$ cat config.mk
export PLATFORM = asap7
export DESIGN_NAME = corr_peak_sync
export DESIGN_NICKNAME = d
export VERILOG_FILES = /design/src/rtl/corr_sync_pkg.sv /design/src/rtl/corr_metric.sv /design/src/rtl/corr_peak_sync.sv
export SDC_FILE = /design/constraint.sdc
export NUM_CORES = 1
export LEC_CHECK = 0
export BUFFER_PORTS_ARGS = -buffer_cell BUFx2_ASAP7_75t_R
export CAP_MARGIN = 20
export CORE_ASPECT_RATIO = 2
export CORE_MARGIN = 2.5
export CORE_UTILIZATION = 35
export CORNER = TC
export CTS_BUF_LIST = BUFx2_ASAP7_75t_R
export DETAILED_ROUTE_END_ITERATION = 10
export GPL_TIMING_DRIVEN = 0
export PLACE_DENSITY = 0.52
export SYNTH_ARGS = -nofsm -noshare
export SYNTH_HDL_FRONTEND = slang
export SYNTH_SLANG_ARGS = --single-unit
$ cat constraint.sdc
# times in ps, capacitances in fF
create_clock -name clk -period 335 [get_ports clk]
set_input_delay 33.5 -clock clk [delete_from_list [all_inputs] [get_ports clk]]
set_output_delay 33.5 -clock clk [all_outputs]
set_load 10 [all_outputs]
$ cat src/rtl/corr_sync_pkg.sv
// Shared types and width helpers for the correlator peak/symbol-sync path.
package corr_sync_pkg;

  typedef enum logic [1:0] {
    SEARCH  = 2'd0,
    ACQUIRE = 2'd1,
    TRACK   = 2'd2
  } sync_state_t;

  // Signed-distance metric needs one bit more than the raw sum.
  function automatic int metric_w(input int sum_w);
    return sum_w + 1;
  endfunction

  function automatic int corr_max(input int n, input int width_in);
    return n * ((1 << width_in) - 1);
  endfunction

endpackage

$ cat src/rtl/corr_metric.sv
// Combinational sum-to-metric conversion: m = |2*sum - MAX|, bit = 2*sum > MAX.
module corr_metric
  import corr_sync_pkg::*;
#(
  parameter int N        = 8,
  parameter int WIDTH_IN = 1,
  parameter int SUM_W    = WIDTH_IN + $clog2(N + 1) - 1,
  parameter int MW       = metric_w(SUM_W)
) (
  input  logic [SUM_W-1:0] i_sum,
  output logic [MW-1:0]    o_m,
  output logic             o_bit
);

  localparam logic [MW-1:0] MAXV = MW'(corr_max(N, WIDTH_IN));

  logic [MW-1:0] w_two;

  assign w_two = {i_sum, 1'b0};
  assign o_bit = (w_two > MAXV);
  assign o_m   = o_bit ? (w_two - MAXV) : (MAXV - w_two);

endmodule

$ cat src/rtl/corr_peak_sync.sv
// Peak search, one-window phase acquisition and +/-1 early/late symbol tracking.
module corr_peak_sync
  import corr_sync_pkg::*;
#(
  parameter int N         = 8,
  parameter int WIDTH_IN  = 1,
  parameter int SUM_W     = WIDTH_IN + $clog2(N + 1) - 1,
  parameter int SPS       = 8,
  parameter int LOSS_SYMS = 3
) (
  input  logic             clk,
  input  logic             rst_n,
  input  logic             sample_valid,
  input  logic [SUM_W-1:0] corr_sum,
  input  logic [SUM_W:0]   thresh,
  output logic             sym_valid,
  output logic             sym_bit,
  output logic [SUM_W:0]   sym_mag,
  output logic             locked,
  output logic             adj_early,
  output logic             adj_late
);

  localparam int MW = metric_w(SUM_W);
  localparam int CW = $clog2(SPS);
  localparam int LW = $clog2(LOSS_SYMS + 1);

  sync_state_t   r_state;
  logic [CW-1:0] r_cnt, r_widx, r_best_idx;
  logic [LW-1:0] r_miss;
  logic [MW-1:0] r_best, r_mprev, r_mstrb;
  logic          r_arm;

  logic [MW-1:0] w_m;
  logic          w_bit, w_upd, w_strong, w_loss;

  corr_metric #(.N(N), .WIDTH_IN(WIDTH_IN), .SUM_W(SUM_W), .MW(MW)) u_metric (
    .i_sum (corr_sum),
    .o_m   (w_m),
    .o_bit (w_bit)
  );

  assign w_upd    = (w_m > r_best);
  assign w_strong = (w_m >= thresh);
  assign w_loss   = !w_strong && (r_miss == LW'(LOSS_SYMS - 1));

  always_ff @(posedge clk or negedge rst_n) begin
    if (!rst_n) begin
      r_state    <= SEARCH;
      r_cnt      <= '0;
      r_widx     <= '0;
      r_best_idx <= '0;
      r_miss     <= '0;
      r_best     <= '0;
      r_mprev    <= '0;
      r_mstrb    <= '0;
      r_arm      <= 1'b0;
      sym_valid  <= 1'b0;
      sym_bit    <= 1'b0;
      sym_mag    <= '0;
      locked     <= 1'b0;
      adj_early  <= 1'b0;
      adj_late   <= 1'b0;
    end else begin
      sym_valid <= 1'b0;
      adj_early <= 1'b0;
      adj_late  <= 1'b0;
      if (sample_valid) begin
        r_mprev <= w_m;
        case (r_state)
          SEARCH: begin
            if (w_strong) begin
              r_state    <= ACQUIRE;
              r_best     <= w_m;
              r_best_idx <= '0;
              r_widx     <= CW'(1);
            end
          end
          ACQUIRE: begin
            // Strict compare keeps the earliest index on ties.
            if (w_upd) begin
              r_best     <= w_m;
              r_best_idx <= r_widx;
            end
            if (r_widx == CW'(SPS - 1)) begin
              r_state <= TRACK;
              r_cnt   <= w_upd ? r_widx : r_best_idx;
              r_miss  <= '0;
              locked  <= 1'b1;
            end else begin
              r_widx <= r_widx + CW'(1);
            end
          end
          TRACK: begin
            if (r_cnt == '0) begin
              r_mstrb <= w_m;
              if (w_loss) begin
                r_state <= SEARCH;
                r_miss  <= '0;
                r_arm   <= 1'b0;
                locked  <= 1'b0;
              end else begin
                r_miss    <= w_strong ? '0 : r_miss + LW'(1);
                sym_valid <= 1'b1;
                sym_bit   <= w_bit;
                sym_mag   <= w_m;
                // Valley case lands here too: early wins and late stays disarmed.
                if (r_mprev > w_m) begin
                  r_cnt     <= CW'(SPS - 2);
                  adj_early <= 1'b1;
                  r_arm     <= 1'b0;
                end else begin
                  r_cnt <= CW'(SPS - 1);
                  r_arm <= 1'b1;
                end
              end
            end else begin
              if (r_arm && (w_m > r_mstrb)) adj_late <= 1'b1;
              else                          r_cnt    <= r_cnt - CW'(1);
              r_arm <= 1'b0;
            end
          end
          default: r_state <= SEARCH;
        endcase
      end
    end
  end

endmodule

==> results of run 1 <==
==> synthesized netlist by cell type, drive strengths merged, types with 2 or more instances <==
cell	count
AO21	28
AND2	11
AO221	3
AO211	4
OA31	2
AOI211	3
DFFASRHQN	35
BUF	8
OR3	7
AO31	3
AOI21	4
AO32	4
OA211	3
OAI21	5
OA21	12
AND4	10
INV	35
NOR2	9
AND3	8
OR4	2
OR5	2
OR2	7
MAJ	3
NAND2	18
==> stage by stage <==
step           util [%]  total power, W  setup slack, ps
3_3_place_gp      42.69       0.0004297            15.27
5_1_grt           43.51       0.0005119            8.639
3_5_place_dp      42.69       0.0004309            14.27
6_report          43.51       0.0004932            17.02
4_1_cts           43.31       0.0004916            8.367
2_1_floorplan         -       0.0003946            40.99
==> per-layer routing <==
metal / wire length [µm] / up-vias / GRT usage, %
M6: 0 / 0 / 0
M2: 238 / 1310 / 6.876
M5: 13 / 0 / 1.147
M1: - / 897 / -
M4: 39 / 13 / 1.325
M7: 0 / - / 0
M3: 403 / 72 / 9.388
==> power by group through the flow <==
stage	combinational (W)	clock, W	sequential (W)
after global placement	0.000220	0	0.000210
after floorplan	0.000192	0	0.000202
after global routing	0.000236	0.0000672	0.000209
after detailed placement	0.000221	0	0.000210
after CTS	0.000222	0.0000638	0.000206
final	0.000226	0.0000623	0.000205
==> how the worst min path moves through the flow <==
stage,start,end
5_1_grt,rst_n,sym_valid
3_5_place_dp,locked,locked
6_report,rst_n,sym_valid
3_3_place_gp,locked,locked
4_1_cts,rst_n,sym_valid
2_1_floorplan,rst_n,adj_early
==> flip-flops by register name (all words and copies together) (netlist names), 2 cells and up <==
name	cells
r_mstrb	4
r_best_idx	3
r_widx	3
r_best	4
r_mprev	4
r_state	2
sym_mag	4
r_cnt	3
r_miss	2
==> cell type report <==
| class | instances | area (µm²) | share of cell area (%) |
|---|---|---|---|
| multi-input combinational | 154 | 16.75 | 43.11 |
| clock buffer | 5 | 0.3645 | 0.9381 |
| timing repair buffer | 19 | 1.414 | 3.640 |
| clock inverter | 3 | 0.1895 | 0.4878 |
| tap | 98 | 2.858 | 7.355 |
| sequential | 35 | 13.27 | 34.15 |
| buffer | 8 | 0.8748 | 2.251 |
| tie | 36 | 1.575 | 4.053 |
| inverter | 35 | 1.560 | 4.015 |
==> timing repair <==
item,CTS,global route
setup buffers,0,2
setup endpoints to repair,0,1
resized for setup,0,0
hold buffers,0,0
==> cell families (layout without fill, tap and decap cells) <==
family,Yosys count,in the layout,synth area share (%)
AND/OR/NAND/NOR,76,76,21.82
AO/OA/AOI/OAI,74,74,27.96
buffers and inverters,43,70,7.482
flip-flops,35,35,40.77
adder cells (fa/ha/maj),3,3,1.210
other,2,36,0.2688
XOR/XNOR,1,1,0.4928
==> impl.org, run 1 <==
** Setup path
- Along the worst path, the maximum fanout reaches 5.
- FF-to-FF Start :: r_state[0]
- STA classifies the critical path endpoint as a register.
- STA classifies the critical path startpoint as a register.
- Slowest cell on crit path :: DFFASRHQNx1_ASAP7_75t_R
- On the worst path, the slowest cell contributes a delay of 79 ps.
- In this run the critical register-to-register path is captured at r_cnt[1].
- Cell breakdown of the critical path :: INVx1 -> AND2x2 -> AND4x1 -> OAI21x1 -> AO211x2 -> OR4x1 -> OA211x2
- The critical path is of the register to register type.
- The setup check on the worst reg-to-reg path leaves a slack of 17 ps.
- Measured in cells, the most critical reg-to-reg path has a length of 7.
- Req. time, crit path :: approximately 390 ps
- Worst setup path start :: r_state[0]
- Data arrives at the worst endpoint at about 370 ps.
- CP endpoint :: r_cnt[1]
- Crit path buffers/inverters :: 1
- Counting buffers and inverters, the worst setup path is 7 cells deep.
- Among cell families on the critical path, the largest total delay comes from simple AND/OR/NAND/NOR gates.

** Clocking
- TritonCTS built the clock tree.
- The number of clock buffers added by TritonCTS is 5.
- H-Tree Depth :: 2
- After clock tree synthesis, the clock-pin slew on the worst setup and hold paths is around 36 ps.
- Root buf cell :: BUFx2_ASAP7_75t_R
- Clock sink total :: 35
- Counting along the longest clock path gives a buffer depth of 2.
- The later pin in the worst-skew pair is clocked with a latency of ~55 ps.

** Power
- For this design the total switching power over the nets is ~0.00021 W.
- Comb pwr share :: around 46%
- VDD sags by at most approximately 2200 µV.
- Sequential fraction of design power :: just over 40%
- In this run the static leakage power is approximately 25 nW.
- Dividing total power by cell area gives a power density of between 10000 and 15000 mW/mm².
- The clock network is responsible for between 10% and 20% of the overall power.
- Cell internal power was estimated by the tool at approximately 0.00028 W.
- Net switching is between 40% and 50% of the power.

** STA
- Setup repair after global routing left no endpoint under its margin.
- Crit path time final :: about 320 ps
- For the final database, setup skew stands at about 5.7 ps.
- Derived from the worst setup path, the maximum achievable clock frequency is 3145 MHz.
- Headroom to the max-slew limit came out at roughly half.
- For the pin with the worst max-slew slack, the measured transition is roughly 160 ps.
- Setup violations remaining at the end of the flow were counted as 0.
- The final number of hold-violating endpoints is 0.
- Crit share post-route :: 94.92%
- Slew Viols, Final :: 0
- Hold is met by ~2.2 ps.
- TNS Setup :: 0 ps

** Drt
- In the routed design, unresolved DRC markers number 0.
- Total number of vias :: around 2300
- After detailed routing, the number of vias per cell comes to 5.832.
- The pre-antenna-repair detailed-routing pass consisted of 4 iterations.
- First DRT Iteration DRCs :: 33
- Post-route antenna net violation count :: 0
- WL/cell :: between 1.5 and 2 µm
- The final layout contains routed wiring with a total length of 695 µm.

** Floorplan
- Die span in x :: 11.82 µm
- Total die area :: around 220 µm²
- For this configuration, the core starts out at a cell density of a little over a third.
- Row generation in the floorplan step produced approximately 50 rows.
- Boundary pin count :: 22
- Height of the chip :: approximately 19 µm
- Core area :: 89.30 µm²

** Yosys
- Dividing the synthesized area by the synthesized cell count gives about 0.14 µm².
- Primary FF master, synth :: DFFASRHQNx1_ASAP7_75t_R
- Mapped Area :: between 30 and 40 µm²
- Ranked by total cell area, the synthesized netlist is headed by DFFASRHQNx1_ASAP7_75t_R, AO21x1_ASAP7_75t_R, NAND2x1_ASAP7_75t_R.
- Share of synthesized flip-flops with an asynchronous set or reset :: 100.0%
- The share of the Yosys chip area taken by registers is 40.77%.
- Number of warning messages in the yosys log :: 1
- After synthesis the netlist holds a flip-flop and latch count of 35.
- Library cells used by synthesis :: 36
- The biggest area contributor in the post-synthesis netlist is DFFASRHQNx1_ASAP7_75t_R.
- Share of the synthesized area in the top cell type :: 40.77%
- Cells after Synth :: around 230

** Global routing
- Global routing consumed, over all layers together, about 3.9% of the routing resources.
- Pin count of the biggest net entering global routing :: 36
- The first global-routing pass estimated roughly 1100 µm of wire.
- The number of global-route vias before repair was roughly 2200.
- Total congestion overflow :: 0

** Placed design
- After legalization and detailed placement, the total HPWL measured approximately 540 µm.
- The number of placed instances, taps included, is between 300 and 400.
- Gpl congestion :: about 0.51
- Input and output buffers added on the ports amount to 17.
- Area of placed instances :: about 38 µm²

** Final layout
- In the layout the commonest cells are DFFASRHQNx1_ASAP7_75t_R, TIEHIx1_ASAP7_75t_R, INVx1_ASAP7_75t_R.
- In the final design database the tool counted 306 nets.
- Post-Layout Inst Area :: 38.86 µm²
- Fraction of final layout cells with drive strength greater than 1 :: 29.15%
- Antenna fix cells :: 0
- Area growth syn-to-layout :: 19.40%
- Counting the fill cells in the layout gives about 500.
- The finished layout holds 393 standard cells, fillers aside.

** Run status
- Result of the run :: completed

** Run
- Max Cap Viol :: 0

** Hold path
- Kind of path behind the tightest hold check :: input port to asynchronous set/reset pin
No activity file was read; power rests on OpenSTA's default activity.
==> inputs of run 2 (changes only) <==
BUFFER_PORTS_ARGS = -buffer_cell BUFx4_ASAP7_75t_R   (was -buffer_cell BUFx2_ASAP7_75t_R)
==> run 2 against run 1 <==
Effect of this change: via count decreased by 1.7%; non-clock buffer count decreased by 1; cell count decreased by 0.25%; clock skew decreased by 0.36 ps; largest cell class unchanged; critical path type unchanged; maximum frequency decreased by 2.7%; clock-buffer cell count unchanged; flip-flop and latch count unchanged.
==> impl.org, run 2 (synthesis results as in run 1) <==
** Run status
- Result of the run :: completed

** Drt
- The first TritonRoute pass finished after 2 iterations.
- Detailed routing placed a total of roughly 400 µm of wire on M3.
- Routed length on M2 :: between 200 and 250 µm
- DRC violation count after routing :: 0
- Total number of vias :: around 2300
- WL/cell :: between 1.5 and 2 µm
- Post-route antenna net violation count :: 0
- Wire segments on M4 add up to roughly 37 µm in the final route.
- The first routing iteration left 44 violations.
- Routed signal wires occupy layers up through M5.
- In the routed layout, each cell is associated on average with a via count of ~5.7.
- After detailed routing, the total wire length is slightly below 700 µm.

** Clocking
- # Post-CTS Setup Buffers :: 0
- Clock tree buffer depth :: 2
- TritonCTS built the clock tree.
- CTS placed an instance of BUFx2_ASAP7_75t_R at the clock tree root.
- Counting every sink on the clock net gives 35.
- CTS buffer count :: 5
- At the later pin of the worst-skew pair, clock insertion delay measures approximately 54 ps.
- CTS built an H-tree with a depth of 2.
- After clock tree synthesis, the clock-pin slew on the worst setup and hold paths is between 30 and 40 ps.

** Final layout
- Fraction of final layout cells with drive strength greater than 1 :: about 29%
- The filler cells instantiated in the layout total between 500 and 600.
- Commonest cells after routing, fill and taps aside :: DFFASRHQNx1_ASAP7_75t_R, TIEHIx1_ASAP7_75t_R, INVx1_ASAP7_75t_R
- Antenna fix cells :: 0
- The final layout contains ~300 nets.
- The finished layout holds between 300 and 400 standard cells, fillers aside.
- At the end of the flow the core is filled with cells to between 40% and 50%.
- Area growth syn-to-layout :: 20.61%

** Floorplan
- From left edge to right edge, the die measures between 10 and 15 µm.
- 22 I/O pins were placed.
- Core area :: slightly below 90 µm²
- Once the floorplan was initialized, standard cells occupied between 30% and 40% of the core.
- The die is between 15 and 20 µm tall.
- The die covers 220.2 µm².
- Std cell rows :: about 50

** STA
- Crit share post-route :: 97.52%
- Max frequency :: ~3000 MHz
- Worst hold-check slack :: about 4.8 ps
- Clock Skews :: between 5 and 6 ps
- Slew Viols, Final :: 0
- Final setup violation count :: 0
- Minimum setup slack in the final design :: 8.304 ps
- TNS Setup :: 0 ps
- The final number of hold-violating endpoints is 0.
- Unrepaired setup endpoints after global routing :: no
- The worst path needs 326.7 ps of the cycle, external delays included.
- Worst-Margin Slew :: roughly 90 ps
- Tightest slew margin relative to the limit :: 72.04%

** Setup path
- The largest single stage delay on the critical path is between 80 and 90 ps.
- Start-to-end type of the worst setup path :: register to register
- Crit path buffers/inverters :: 1
- The largest individual stage delay along the critical path comes from the cell DFFASRHQNx1_ASAP7_75t_R.
- CP Launch Type :: register
- Endpoint type of the worst setup path :: register
- At the worst endpoint, the required time is ~380 ps.
- The critical path goes through INVx1 -> AND2x2 -> AND4x1 -> OAI21x1 -> AO211x2 -> OR4x1 -> OA211x2.
- Largest fanout of any net on the critical path :: 7
- Among cell families on the critical path, the largest total delay comes from simple AND/OR/NAND/NOR gates.
- Arrival time at the worst endpoint :: 376 ps

** Power
- In this run, the clock network consumes 12.5% of the power.
- For this design the total switching power over the nets is 0.0002063 W.
- Combinational cells account for 45.8% of the total power.
- In this run the power density over the cells is 12550 mW/mm².
- Lkg Pwr :: between 20 and 30 nW
- Maximum vdd ir drop :: ~2000 µV
- The internal portion of the total power is 0.0002863 W.
- Sw Share :: a little over two fifths
- Sequential cells burn approximately two fifths of the power.

** Placed design
- Dpl cells :: approximately 380
- At the end of routability-driven placement, the weighted congestion stood at a little over 0.5.
- Port bufs :: 17
- The wire-length estimate of the detail-placed layout is 542.3 µm.
- Before CTS, the worst setup slack after placement is ~15 ps.

** Global routing
- Pin count of the biggest net entering global routing :: 36
- Overall global routing resource usage :: under 10%
- The first global-routing pass estimated roughly 1100 µm of wire.
- The number of global-route vias before repair was roughly 2200.
- After global routing the overflow that remains totals 0.

** Run
- Max Cap Viol :: 0

** Hold path
- Kind of path behind the tightest hold check :: input port to asynchronous set/reset pin
run 2: per-stage QoR:
stage / total power (W) / instance area, µm²
2_1_floorplan: 0.0003946 / 34.03
3_3_place_gp: 0.0004348 / 38.62
3_5_place_dp: 0.0004360 / 38.62
4_1_cts: 0.0004969 / 39.25
5_1_grt: 0.0005128 / 39.25
6_report: 0.0004926 / 39.25
run 2: per-layer routing:
metal / up-vias / global-route usage, %
M1: 895 / -
M2: 1290 / 6.388
M3: 53 / 9.726
M4: 15 / 1.454
M5: 0 / 1.220
M6: 0 / 0
M7: - / 0
run 2: final timing paths:
kind,start,to,slack (ps),cells past startpoint
max in group asynchronous,rst_n,r_mprev[2],301,2
min in group clk,corr_sum[3],sym_bit,20,3
worst max register to register,r_state[0],r_cnt[1],8,7
worst min-delay path,rst_n,r_miss[0],5,2
worst min register to register,locked,locked,55,1
worst max-delay path,r_state[0],r_cnt[1],8,7
run 2: area by class of cell:
| class | instances | area (µm²) | share of cell area (%) |
|---|---|---|---|
| multi-input combinational | 154 | 16.75 | 42.68 |
| sequential | 35 | 13.27 | 33.80 |
| tap | 98 | 2.858 | 7.281 |
| timing repair buffer | 18 | 1.808 | 4.606 |
| tie | 36 | 1.575 | 4.012 |
| inverter | 35 | 1.560 | 3.975 |
| buffer | 8 | 0.8748 | 2.229 |
| clock buffer | 5 | 0.3645 | 0.9287 |
| clock inverter | 3 | 0.1895 | 0.4829 |
run 2: timing repair:
action	4_1_cts	5_1_grt
hold buffers	1	0
resized for setup	0	0
endpoints found under the hold margin	35	0
run 2: power groups by stage:
stage | clock network [W] | logic [W] | registers, W
3_5_place_dp | 0 | 0.000226 | 0.000210
5_1_grt | 0.0000671 | 0.000237 | 0.000209
2_1_floorplan | 0 | 0.000192 | 0.000202
6_report | 0.0000615 | 0.000225 | 0.000206
4_1_cts | 0.0000637 | 0.000227 | 0.000206
3_3_place_gp | 0 | 0.000225 | 0.000210
==> inputs of run 3 (changes only) <==
CORE_ASPECT_RATIO = 0.6   (was 2)
CORE_MARGIN = 1.5   (was 2.5)
==> run 3 against run 2 <==
Effect of this change: flip-flop and latch count stayed put; cell count fell by 11%; critical path depth did not move; cell area fell by 3.4%; setup slack better by 7.3 ps; hold slack got worse by 0.64 ps; utilization decreased by 2.1 points; via count up 4.9%.
==> impl.org, run 3 (synthesis results as in run 1) <==
** Run status
- Result of the run :: completed

** Final layout
- Commonest cells after routing, fill and taps aside :: DFFASRHQNx1_ASAP7_75t_R, TIEHIx1_ASAP7_75t_R, INVx1_ASAP7_75t_R
- Non-filler instance count after layout :: ~350
- In the final layout, the share of cells above drive strength 1 is between 20 and 30%.
- Fill cell instance count of the final layout :: 460
- Antenna fix cells :: 0
- Area growth syn-to-layout :: 16.53%
- For this run, the post-layout net count is between 300 and 400.

** Power
- VDD sags by at most 2190 µV.
- PwrDens :: around 13000 mW/mm²
- Lkg Pwr :: about 26 nW
- PnR Total Power :: 0.0004943 W

** Floorplan
- The die is around 10 µm tall.
- The initial utilization of the core area, before any placement, comes to between 30% and 40%.
- Die span in x :: between 15 and 20 µm
- Total die area :: about 160 µm²
- In this run the count of I/O pins placed on the die edge is 22.
- The core region is roughly 91 µm².
- Std cell rows :: 27

** Placed design
- The congestion estimate from routability-driven global placement came to about 0.54.
- Post-Place Setup Slack :: 13.11 ps
- Dpl cells :: between 300 and 400
- Port bufs :: 17
- Detailed-placement wirelength estimate :: 517.5 µm

** Clocking
- Clock sink total :: 35
- TritonCTS clock tree :: built
- CTS clock-pin slew for the worst setup and hold paths :: between 30 and 40 ps
- After clock tree synthesis, the setup repair step added 0 buffers.
- The longest clock path from root to sink contains 2 buffers.
- The tree is rooted in a BUFx2_ASAP7_75t_R.
- CTS buffer count :: 5
- CTS built an H-tree with a depth of 2.
- The later pin in the worst-skew pair is clocked with a latency of about 54 ps.

** Global routing
- M3 track demand over resource :: just under 8%
- For this run, global-route usage on M4 was measured as 2.100%.
- Busiest layer in global routing :: M2
- For this run the aggregate overflow at the end of global routing stands at 0.
- Global routing consumed, over all layers together, under 10% of the routing resources.
- The number of global-route vias before repair was roughly 2100.
- Grt M2 use :: around 15%
- Pin count of the biggest net entering global routing :: 36
- Global-route wire length before repair :: about 1100 µm

** Drt
- WL/cell :: between 1.5 and 2 µm
- The pre-antenna-repair detailed-routing pass consisted of 4 iterations.
- After detailed routing, the number of remaining DRC violations is 0.
- Detailed-routed wire length on M4 :: 58 µm
- Routed wire length :: approximately 680 µm
- After the first detailed-routing iteration, the DRC count stood at between 60 and 70.
- In the detailed route, the total length drawn on M3 is roughly 260 µm.
- Dividing the detail-routed via count by the number of cells gives 6.813.
- Once detail routing completed, the nets flagged for antenna violations numbered 0.
- Total number of vias :: around 2400
- The detailed router put a total of roughly 350 µm of wire on M2.

** STA
- Worst hold-check slack :: roughly 4.2 ps
- Clock Skews :: about 6 ps
- Unrepaired setup endpoints after global routing :: no
- After layout, the worst path uses a little over nine tenths of the clock period.
- Crit path time final :: around 320 ps
- Final setup violation count :: 0
- Minimum setup slack in the final design :: roughly 16 ps
- The number of pins with negative max-slew slack in the final report is 0.
- Setup total negative slack on the finished layout was measured at 0 ps.
- For the pin with the worst max-slew slack, the measured transition is around 90 ps.
- Max frequency :: 3131 MHz
- Headroom to the max-slew limit came out at a little under three quarters.
- Final hold violation count :: 0

** Hold path
- Kind of path behind the tightest hold check :: input port to asynchronous set/reset pin

** Setup path
- FF-to-FF Start :: r_state[0]
- Crit path buffers/inverters :: 1
- In this design, the largest share of critical-path delay is due to simple AND/OR/NAND/NOR gates.
- At the worst endpoint, the arrival time is between 300 and 400 ps.
- Largest fanout of any net on the critical path :: 7
- Start-to-end type of the worst setup path :: register to register
- At the worst endpoint, the required time is between 300 and 400 ps.
- Critical Path Max Stage Delay :: slightly above 80 ps
- CP Launch Type :: register
- Worst reg-to-reg setup slack :: about 16 ps
- Slowest cell on crit path :: DFFASRHQNx1_ASAP7_75t_R
- The worst register-to-register path ends at r_cnt[1].
- Number of cells on the worst reg-to-reg path :: 7
- STA classifies the critical path endpoint as a register.
- The signal on the critical path passes through INVx1 -> AND2x2 -> AND4x1 -> OAI21x1 -> AO211x2 -> OR4x1 -> OA211x2.

** Run
- The tool flagged a number of max-cap violations equal to 0.
-- run 3: area by class of cell --
cell class	instances	area (µm²)	share of cell area, %
Multi-Input combinational cell	154	16.75	44.18
Sequential cell	35	13.27	34.99
Timing Repair Buffer	18	1.808	4.767
Tap cell	54	1.575	4.152
Tie cell	36	1.575	4.152
Inverter	35	1.560	4.114
Buffer	8	0.8748	2.307
Clock buffer	6	0.4374	1.153
Clock inverter	1	0.07290	0.1922
-- run 3: per-stage QoR --
step,util [%],instance area (µm²)
floorplan,-,34.03
global placement,41.24,37.34
detailed placement,41.24,37.34
CTS,41.88,37.92
global route,41.88,37.92
finish,41.88,37.92
-- run 3: how the worst max path moves through the flow --
| stage | endpoint | slack (ps) | from | cells past startpoint |
|---|---|---|---|---|
| after floorplan | r_cnt[1] | 41 | r_state[0] | 7 |
| after global placement | r_cnt[1] | 14 | corr_sum[2] | 9 |
| after detailed placement | r_best_idx[0] | 13 | corr_sum[0] | 9 |
| after CTS | r_cnt[1] | 18 | r_state[0] | 7 |
| after global routing | r_cnt[1] | 9 | r_state[0] | 7 |
| final | r_cnt[1] | 16 | r_state[0] | 7 |
-- run 3: per-layer routing --
metal	vias to the layer above	part of all wire (%)
M1	894	-
M2	1328	51
M3	120	38
M4	22	8.5
M5	0	2.8
M6	0	0
M7	-	0
-- run 3: report_power, final --
group	total [W]	switching [W]	internal (W)	leakage (nW)
Combinational	0.000228	0.000120	0.000108	20.0
Sequential	0.000205	0.0000446	0.000161	5.89
Clock	0.0000614	0.0000420	0.0000194	0.486
Total	0.000494	0.000207	0.000288	26.4
-- run 3: repair_timing --
item | in CTS | in global routing
endpoints found under the hold margin | 35 | 0
resized for setup | 0 | 0
hold buffers | 1 | 0
